## src/rtl/serial_subtractor.sv

```systemverilog
// Bit-serial two's-complement subtractor: one full-subtractor cell,
// one borrow flop, LSB first, with a start/done handshake.
module serial_subtractor #(
    parameter int WIDTH = 8
) (
    input  logic             clk,
    input  logic             rst_n,
    input  logic             start,
    input  logic [WIDTH-1:0] a,
    input  logic [WIDTH-1:0] b,
    output logic             busy,
    output logic             done,
    output logic [WIDTH-1:0] diff,
    output logic             borrow_out,
    output logic             overflow,
    output logic             zero
);

    localparam int CW = (WIDTH > 2) ? $clog2(WIDTH) : 1;

    localparam logic [1:0] IDLE  = 2'd0;
    localparam logic [1:0] SHIFT = 2'd1;
    localparam logic [1:0] DONE  = 2'd2;

    localparam logic [CW-1:0] LAST = CW'(WIDTH - 1);

    logic [1:0]       state;
    logic [WIDTH-1:0] a_sr;
    logic [WIDTH-1:0] b_sr;
    logic [WIDTH-1:0] res;
    logic [WIDTH-1:0] res_nxt;
    logic [CW-1:0]    cnt;
    logic             br;
    logic             br_nxt;
    logic             a_msb;
    logic             b_msb;
    logic             x;
    logic             y;
    logic             d;
    logic             accept;

    assign x       = a_sr[0];
    assign y       = b_sr[0];
    assign d       = x ^ y ^ br;
    assign br_nxt  = (~x & y) | (~(x ^ y) & br);
    assign res_nxt = {d, res[WIDTH-1:1]};

    assign busy   = (state == SHIFT);
    assign done   = (state == DONE);
    assign accept = start & ((state == IDLE) | (state == DONE));

    always_ff @(posedge clk) begin
        if (!rst_n) begin
            state      <= IDLE;
            a_sr       <= '0;
            b_sr       <= '0;
            res        <= '0;
            cnt        <= '0;
            br         <= 1'b0;
            a_msb      <= 1'b0;
            b_msb      <= 1'b0;
            diff       <= '0;
            borrow_out <= 1'b0;
            overflow   <= 1'b0;
            zero       <= 1'b0;
        end else begin
            case (state)
                SHIFT: begin
                    a_sr <= a_sr >> 1;
                    b_sr <= b_sr >> 1;
                    res  <= res_nxt;
                    br   <= br_nxt;
                    cnt  <= cnt + CW'(1);
                    // Last bit: publish the assembled word in one step
                    if (cnt == LAST) begin
                        state      <= DONE;
                        diff       <= res_nxt;
                        borrow_out <= br_nxt;
                        overflow   <= (a_msb != b_msb) &
                                      (res_nxt[WIDTH-1] != a_msb);
                        zero       <= ~|res_nxt;
                    end
                end
                default: begin
                    if (accept) begin
                        state <= SHIFT;
                        a_sr  <= a;
                        b_sr  <= b;
                        res   <= '0;
                        cnt   <= '0;
                        br    <= 1'b0;
                        a_msb <= a[WIDTH-1];
                        b_msb <= b[WIDTH-1];
                    end else begin
                        state <= IDLE;
                    end
                end
            endcase
        end
    end

endmodule
```

## config.mk

```make
export PLATFORM = ihp-sg13g2
export DESIGN_NAME = serial_subtractor
export DESIGN_NICKNAME = d
export VERILOG_FILES = /design/src/rtl/serial_subtractor.sv
export SDC_FILE = /design/constraint.sdc
export NUM_CORES = 1
export LEC_CHECK = 0
export ABC_AREA = 1
export BUFFER_PORTS_ARGS = -buffer_cell sg13g2_buf_2
export CAP_MARGIN = 20
export CORE_MARGIN = 35
export CORE_UTILIZATION = 56
export DETAILED_ROUTE_END_ITERATION = 16
export PLACE_DENSITY = 0.81
export REMOVE_ABC_BUFFERS = 1
export SLEW_MARGIN = 30
export SYNTH_ARGS = -nofsm -noshare
export SYNTH_HDL_FRONTEND = slang
export SYNTH_SLANG_ARGS = --single-unit
```

## constraint.sdc

```tcl
create_clock -name clk -period 1.3 [get_ports clk]
set_input_delay 0.065 -clock clk [delete_from_list [all_inputs] [get_ports clk]]
set_output_delay 0.065 -clock clk [all_outputs]
set_load 0.01 [all_outputs]
```

# Word level (Yosys, flattened, before mapping)
# Cells that the tools add are included.
# W data, S select, Z words.
[op_classes]
add_sub_neg = 1
n_eq_ne = 6
muxes = 13
n_bitwise = 12
n_reduce_logical = 7
[ops]
columns = ["op", "count"]
rows = [
  ["$mux W7", 4],
  ["$mux W8", 2],
  ["$reduce_or A8 Y1", 1],
  ["$mux W3", 2],
  ["$and A1 B1 Y1", 4],
  ["$mux W2", 2],
  ["$not A1 Y1", 4],
  ["$reduce_and A2 Y1", 2],
  ["$add A3 B1 Y3 const B", 1],
  ["$eq A3 B3 Y1 const B", 1],
  ["$mux W1", 3],
  ["$eq A2 B1 Y1 const B", 1],
  ["$eq A2 B2 Y1 const B", 1],
  ["$logic_not A2 Y1", 1],
  ["$ne A1 B1 Y1", 2],
  ["$ne A2 B1 Y1 const B", 1],
  ["$or A1 B1 Y1", 2],
  ["$reduce_bool A2 Y1", 1],
  ["$reduce_or A2 Y1", 1],
  ["$xor A1 B1 Y1", 2],
  ["$logic_not A1 Y1", 1],
]
[totals]
regBits = 43
in_bits = 19
out_inout_bits = 13
wordCells = 53

# Depth between registers and ports, before layout
# Gate-level depths: netlist (run 1).
[logic_depth]
depth_word = 5
depth_mapped = 8
mapped_depth_nobuf = 8

# Worst setup path after synthesis (run 1)
# OpenSTA, ideal clock, no wires.
[synth_path]
path_type = "reg-to-reg"
start = "register state[0]"
end = "register overflow"
setup_time_ns = 0.120
t_arrival_ns = 0.811
t_required_ns = 1.180
slack_ns = 0.369
stages_incl_launch_ff = 8
n_path_buf = 0
cell_sequence = "dfrbpq_1 inv_1 nor2_2 inv_4 nor2_2 inv_2 a21oi_1 nor2b_1"
[synth_between]
elab_chain_cells = 2
[synth_rtl]
columns = ["element", "line_no", "text"]
rows = [
  ["start, declared", "27", "logic [1:0] state;"],
  ["start signal, assigned", "54", "state <= IDLE;"],
  ["start signal, assigned", "76", "state <= DONE;"],
  ["start signal, assigned", "86", "state <= SHIFT;"],
  ["$eq A2 B1 Y1", "67", "case (state)"],
  ["$reduce_and A2 Y1 (no line)", "-", ""],
  ["end signal, assigned", "79", "overflow <= (a_msb != b_msb) &"],
  ["end, declared", "15", "output logic overflow,"],
]
# Every way passes these cells.
# A chain may end at the register's enable or synchronous reset.

# Final worst setup path (run 1)
[layout_path]
start = "register state[0]"
end = "register diff[7]"
[layout_between]
elab_chain_cells = 2
[layout_rtl]
columns = ["element", "line_no", "text"]
rows = [
  ["$eq A2 B1 Y1", "67", ""],
  ["$reduce_and A2 Y1 (no line)", "-", ""],
  ["end signal, assigned", "77", "diff <= res_nxt;"],
  ["end, declared", "13", "output logic [WIDTH-1:0] diff,"],
]
# Every way passes these cells.

==> results of run 1 <==
[final cells by class]
| type | count | area, µm² | area share [%] |
|---|---|---|---|
| clock buffers | 9 | 130.6 | 3.052 |
| clock inverters | 6 | 32.66 | 0.7630 |
| inverters | 21 | 123.4 | 2.883 |
| multi-input cells | 139 | 1216 | 28.40 |
| flip-flops and latches | 42 | 2058 | 48.07 |
| tie cells | 42 | 304.8 | 7.122 |
| repair buffers | 49 | 415.5 | 9.708 |
[through the flow]
stage | util, % | instances | hold WS, ns | total power, mW | setup TNS [ns]
3_3_place_gp | 69.18 | 293 | 0.2614 | 2.048 | 0
2_1_floorplan | - | 244 | 0.1521 | 1.973 | -0.1069
4_1_cts | 71.92 | 308 | 0.01161 | 2.609 | 0
5_1_grt | 71.92 | 308 | 0.01484 | 2.685 | 0
6_report | 71.92 | 308 | 0.02704 | 2.595 | 0
3_5_place_dp | 69.18 | 293 | 0.2574 | 2.052 | 0
[power groups by stage]
stage | Clock [mW] | Sequential, mW | Combinational [mW]
3_3_place_gp | 0 | 1.86 | 0.188
2_1_floorplan | 0 | 1.86 | 0.117
6_report | 0.562 | 1.84 | 0.193
5_1_grt | 0.624 | 1.84 | 0.219
4_1_cts | 0.578 | 1.84 | 0.192
3_5_place_dp | 0 | 1.86 | 0.191
[flip-flops by register name (all words and copies together) (netlist names), 2 cells and up]
| register | cells |
|---|---|
| res | 7 |
| state | 2 |
| b_sr | 8 |
| diff | 8 |
| cnt | 3 |
| a_sr | 8 |
[how the worst min path moves through the flow]
stage / startpoint / endpoint / slack, ns / depth (start not counted)
floorplan: rst_n / a_sr[3] / 0.15 / 2
global placement: b[7] / b_sr[7] / 0.26 / 3
detailed placement: b[7] / b_sr[7] / 0.26 / 3
CTS: b[7] / b_sr[7] / 0.01 / 3
global route: b[7] / b_sr[7] / 0.01 / 3
finish: b[7] / b_sr[7] / 0.03 / 3
[worst register-to-register path: stages (launching register included)]
cell,delay [ns]
sg13g2_dfrbpq_1,0.19
sg13g2_inv_1,0.05
sg13g2_nor2_2,0.16
sg13g2_inv_4,0.08
sg13g2_nor2_2,0.17
sg13g2_nand2_2,0.12
sg13g2_buf_1,0.14
sg13g2_o21ai_1,0.12
[layer usage]
| layer | part of all wire, % | wire length (µm) | vias to the layer above |
|---|---|---|---|
| Metal5 | 0 | 0 | - |
| Metal4 | 2.0 | 123 | 0 |
| Metal3 | 43 | 2736 | 16 |
| Metal2 | 55 | 3446 | 693 |
| Metal1 | - | - | 895 |
[synth_stat cells (6+ instances only)]
| master | count |
|---|---|
| sg13g2_a21oi_1 | 12 |
| sg13g2_a22oi_1 | 8 |
| sg13g2_buf_1 | 9 |
| sg13g2_dfrbpq_1 | 42 |
| sg13g2_inv_1 | 18 |
| sg13g2_nand2_1 | 22 |
| sg13g2_nand3_1 | 10 |
| sg13g2_nor2_1 | 23 |
| sg13g2_nor2b_1 | 6 |
| sg13g2_nor3_1 | 21 |
| sg13g2_o21ai_1 | 29 |
[kinds of logic (layout without fill, tap and decap cells)]
logic type,after synthesis,count (layout),share of synthesized area [%]
AOI/OAI and AO/OA,51,51,14.02
other,1,42,0.2087
buffers and inverters,31,85,5.686
and+or+nand+nor,88,88,20.92
DFF,42,42,59.16
==> results list, run 1 <==
- Startpoint of the most critical setup path: state[0]
* Total leakage power: approximately 120 nW
- TritonCTS created 9 clock buffers.
- Transition time of the tightest slew-check pin: between 0.15 and 0.2 ns
- After detailed routing, the average wire length per cell comes to 20.48 µm.
- Cell type of the slowest stage on the worst timing path: sg13g2_dfrbpq_1
- Share of post-route cells with drive strength above 1: ~16%
* Worst Setup EP: diff[7]
- Summed over all layers, the routed wires come to 6307 µm.
* Startpoint type of the worst setup path: flip-flop
- Pins over their fanout limit: 0
- Setup repair after global routing left no endpoint under its margin.
- For this run, design rule violations remaining after detail routing come to 0.
- Measured along the y axis, the die boundary spans approximately 150 µm.
* Maximum fanout along the worst path: 8
* Number of iterations in the first detailed-routing pass: 4
* I/O pin cnt: 32
* Type of the worst setup path: flip-flop to flip-flop
- GRT busiest layer: Metal2
- In this run the post-CTS setup repair buffer count came out at 0.
- Once the clock tree was built, the resizer swapped 0 gates to a different size.
- Core area: ~0.0060 mm²
- Post-Syn Instances: around 210
* Status: complete, no violations
- Areal power density over the cells: between 600 and 700 mW/mm²
- The initial utilization of the core area, before any placement, comes to about three fifths.
- Detailed placement finished with a half-perimeter wire length of roughly 5100 µm.
* CTS tree: done
* Nets: roughly 320
* Number of clock sinks: between 40 and 50
- Synth warn: 1
* Global-route wire length before repair: 10020 µm
- Clk Latency, worst-skew pair: between 0.2 and 0.25 ns
- Internal Power: approximately 2.2 mW
- Count of final max-slew check failures: 0
- Cell chain of the critical path: inv_1, nor2_2, inv_4, nor2_2, nand2_2, buf_1, o21ai_1
- After layout, the worst setup slack is around 0.15 ns.
- Fill cell count: about 300
- Antenna violations before repair: 0
- For the worst setup path, the data arrival time is around 1.2 ns.
- Pin count of the biggest net entering global routing: 9
* Relative contribution of sequential cells to total power: a little under three quarters
* Number of global-route vias before repair: approximately 1700
- Area growth syn-to-layout: 23.06%
* Commonest non-fill, non-tap cells in the layout: sg13g2_dfrbpq_1 (42), sg13g2_tiehi (42), sg13g2_buf_2 (33), sg13g2_o21ai_1 (29), sg13g2_inv_1 (24)
- Global routing used ~4.1% of the available tracks.
* Number of well taps: 0
* Placement row count: 20
- Counting cells, the worst reg-to-reg path comes to 7.
* Number of buffers inserted by port buffering: 31
* Max_slew headroom: between 90% and 100%
* Max VDD drop: around 0.0052 V
- The congestion estimate from routability-driven global placement came to just under 0.5.
* Remaining number of nets flagged by the antenna check after routing: 0
* GRT overflow: 0
* Switching Share: 17.00%
- STA classifies the critical path endpoint as a flip-flop.
* Full die area: roughly 0.022 mm²
- Buffer type at the clock tree root: sg13g2_buf_4
- In this run the cell area measured after placement is 0.004117 mm².
* Upper clock frequency limit: roughly 0.87 GHz
- Metal4 GRT Util: 0%
* Period Utilization, post-route: slightly below 90%
- R2r startpoint: state[0]
* Die width: around 150 µm
- Clock network power share: 21.7%
- Across the run, the number of max-cap violations was 0.
* Clock-pin slew of the registers on the worst-case setup and hold paths: approximately 0.05 ns
* Number of diodes added for antenna fixing: 0
- Counting I/O delays and the setup requirement, the final critical path takes 1.150 ns.
- Combinational power share: between 7 and 8%
- Post-synthesis cell area: about 0.0035 mm²
- Setup violations remaining at the end of the flow were counted as 0.
- Stages on the worst setup path: 7
* Via density: 5.208
* Critical path's top delay family: simple AND/OR/NAND/NOR gates
- Critical Path Most Common Cell: sg13g2_nor2_2
* Most used flip-flop cell after synthesis: sg13g2_dfrbpq_1
* Violation count after the first detailed-route iteration: a little over 80
- Buffer levels on the longest clock path: 2
- The finished cells cover 0.004280 mm².
- Avg Cell Area, Syn: 16.33 µm²
* Net switching power: about 0.44 mW
- Global routing consumed, on the Metal2 layer, between 10% and 20% of the routing resources.
* Worst setup skew after layout: 0.004491 ns
- Delay of the slowest cell on the worst path: 0.19 ns
* Number of hold-slack violations in the final timing report: 0
- After synthesis, the cell types taking the most area are sg13g2_dfrbpq_1 (59%), sg13g2_o21ai_1 (7.6%), sg13g2_nor3_1 (5.5%), sg13g2_nor2_1 (4.8%), sg13g2_nand2_1 (4.6%).
* Post-synthesis cell type count: 20
- Endpoint of the most critical register-to-register path: diff[7]
- The number of buffers and inverters on the critical path is 3.
- Global routing used 6.418% of the available Metal3 tracks.
* Sequential-to-total area share from yosys stat: 59.16%
- STA puts the critical path data required time at approximately 1.4 ns.
* Register-to-register path setup slack: 0.15 ns
- The routed layout has 1604 vias.
* Library cell with the largest summed area after synthesis: sg13g2_dfrbpq_1
* Total number of H-tree levels: 3
- Before CTS, the worst setup slack after placement is about 0.17 ns.
- Counting flops and latches in the post-synthesis netlist gives 42.
* CTS hold repair buffers: 0
- The synthesized design devotes to its leading area cell type 59.16% of total area.
- Hold Path Class: primary input to flip-flop
(Power assumes the default switching activity.)
==> run 2: changes to the inputs <==
--- a/config.mk
+++ b/config.mk
@@ -11,7 +11,7 @@
 export CORE_MARGIN = 35
 export CORE_UTILIZATION = 56
 export DETAILED_ROUTE_END_ITERATION = 16
-export PLACE_DENSITY = 0.81
+export PLACE_DENSITY = 0.82
 export REMOVE_ABC_BUFFERS = 1
 export SLEW_MARGIN = 30
 export SYNTH_ARGS = -nofsm -noshare
==> results list, run 2 (synthesis results as in run 1) <==
- Nets: between 300 and 400
* Final critical delay including setup and external delays: about 1.1 ns
* Type of the worst setup path: flip-flop to flip-flop
- In the routed layout, each cell is associated on average with a via count of approximately 5.3.
- Counting along the longest clock path gives a buffer depth of 2.
- In this run, post-CTS repair resized a total of 0 instances.
* Number of buffers inserted by port buffering: 31
- Number of post-CTS setup repair buffers: 0
* Max_slew headroom: 93.08%
- IR analysis of the VDD net gives a maximum drop of ~0.0083 V.
- The top cell types in the final layout, fill and taps aside, are sg13g2_dfrbpq_1 (42), sg13g2_tiehi (42), sg13g2_buf_2 (31), sg13g2_o21ai_1 (29), sg13g2_inv_1 (24).
- Final total power: 2.587 mW
- CTS tree: done
* Post-detailed-route wirelength per cell: between 20 and 25 µm
* Count of final max-slew check failures: 0
* Number of buffers created by CTS: 9
* Combinational power share: under 10%
- For this run, the detailed router's first-pass iteration total came to 4.
* Number of hold-slack violations in the final timing report: 0
- Remaining number of nets flagged by the antenna check after routing: 0
- Tot GR Track Use: around 4.0%
- I/O pin cnt: 32
* Last weighted congestion value of the routability-driven placer: roughly 0.49
* Minimum setup slack after placement: between 0.2 and 0.3 ns
- At the worst endpoint, the required time is 1.40 ns.
- Wires add up to around 6500 µm.
- Detailed routing inserted a total of approximately 1600 vias.
- For this configuration, the core starts out at a cell density of 58.45%.
* Startpoint type of the worst setup path: flip-flop
- Setup repair after global routing left no endpoint under its margin.
* Antenna violations before repair: 0
* Number of diodes added for antenna fixing: 0
* Net switching power: around 0.43 mW
- CTS hold repair buffers: 0
* Areal power density over the cells: around 600 mW/mm²
- The core region is 0.005951 mm².
* Number of cells after detailed placement: around 290
- Of the total power, the share spent switching nets is 16.73%.
- Counting instances, the worst hold path has a depth of 3.
- Once layout is complete, the utilization of the core stands at 71.98%.
- For this design, the sink count on the clock tree is 42.
* Global-route wire length before repair: between 10000 and 15000 µm
- Arr. time, crit path: 1.16 ns
- Per report_power, the clock group accounts for approximately a fifth of the total.
- After clock tree synthesis, the clock-pin slew on the worst setup and hold paths is roughly 0.050 ns.
- Total leakage power: 120.5 nW
- Derived from the worst setup path, the maximum achievable clock frequency is between 0.9 and 1 GHz.
* Relative contribution of sequential cells to total power: between 70% and 80%
* Status: complete, no violations
* Largest registers: a_sr: 8 flops, b_sr: 8 flops, diff: 8 flops
- Pin count of the biggest net entering global routing: 9
- Setup violations remaining at the end of the flow were counted as 0.
* Worst R2R Path Depth: 8
- STA classifies the critical path endpoint as a flip-flop.
- Area growth syn-to-layout: 23.16%
* Violation count after the first detailed-route iteration: 95
- The floorplan step defined a die boundary enclosing 0.02214 mm².
* Hold Path Class: primary input to flip-flop
- Delay of the slowest cell on the worst path: ~0.19 ns
- In the routed design, unresolved DRC markers number 0.
- Clock skew on the completed layout was measured at about 0.0035 ns.
- Summed over all layers, the global routing overflow is 0.
* Number of global-route vias before repair: approximately 1700
- The final critical path takes up between 80 and 90% of the cycle.
- Critical Path Most Common Cell: sg13g2_inv_1
* Share of post-route cells with drive strength above 1: around 16%
* Die width: roughly 150 µm
- Setup slack on the critical path of the routed design comes to about 0.24 ns.
- At the later pin of the worst-skew pair, clock insertion delay measures approximately 0.22 ns.
- Final HPWL from detailed placement: between 5000 and 6000 µm
* Pins over their fanout limit: 0
* Placement row count: 20
* Max-cap check violation count: 0
* Buffer type at the clock tree root: sg13g2_buf_4
- Die height: roughly 150 µm
- Number of well taps: 0
- After routing, the total negative slack on setup checks comes to 0 ns.
- Number of cells in the finished layout apart from fillers: 308
* Cell type of the slowest stage on the worst timing path: sg13g2_dfrbpq_1
- Total number of H-tree levels: 3
- Internal Power: 2.154 mW
* Maximum fanout along the worst path: 8
- Cell chain of the critical path: inv_1, nand2_2, inv_2, nor2_1, inv_1, buf_4, o21ai_1, a21oi_1
* Transition time of the tightest slew-check pin: around 0.17 ns
==> run 2: per-stage QoR <==
stage / hold slack (ns) / cell area, µm²
global route: 0.02579 / 4284
detailed placement: 0.2675 / 4121
global placement: 0.2780 / 4121
floorplan: 0.1521 / 3701
CTS: 0.03407 / 4284
finish: 0.04066 / 4284
==> run 2: critical path: cells and delay by family, from the launching register on <==
family | cells | cell delay (ns)
DFF | 1 | 0.19
AOI/OAI and AO/OA | 2 | 0.14
buffers and inverters | 4 | 0.42
and+or+nand+nor | 2 | 0.20
==> run 2: layout make-up <==
type | count | area [µm²]
clock buffer | 9 | 130.6
inverter | 21 | 123.4
fill | 306 | 1667
tie | 42 | 304.8
sequential | 42 | 2058
clock inverter | 6 | 32.66
multi-input combinational | 139 | 1216
timing repair buffer | 49 | 419.1
==> run 2: path summary, 6_finish.rpt <==
kind / slack (ns) / end / startpoint
worst max register to register: 0.24 / a_sr[4] / state[0]
worst min register to register: 0.30 / diff[1] / diff[1]
worst max-delay path: 0.24 / a_sr[4] / state[0]
worst min-delay path: 0.04 / b_msb / b[7]
==> run 2: power groups by stage <==
stage	sequential (mW)	combinational [mW]	clock (mW)
6_report	1.84	0.195	0.551
5_1_grt	1.84	0.220	0.607
4_1_cts	1.84	0.192	0.566
3_5_place_dp	1.86	0.192	0
3_3_place_gp	1.86	0.186	0
2_1_floorplan	1.86	0.117	0
==> run 2: layer usage <==
layer,part of all wire [%],GRT usage (%),wire (µm)
Metal5,0,0,0
Metal4,1.0,0,68
Metal3,41,6.098,2673
Metal2,58,10.56,3785
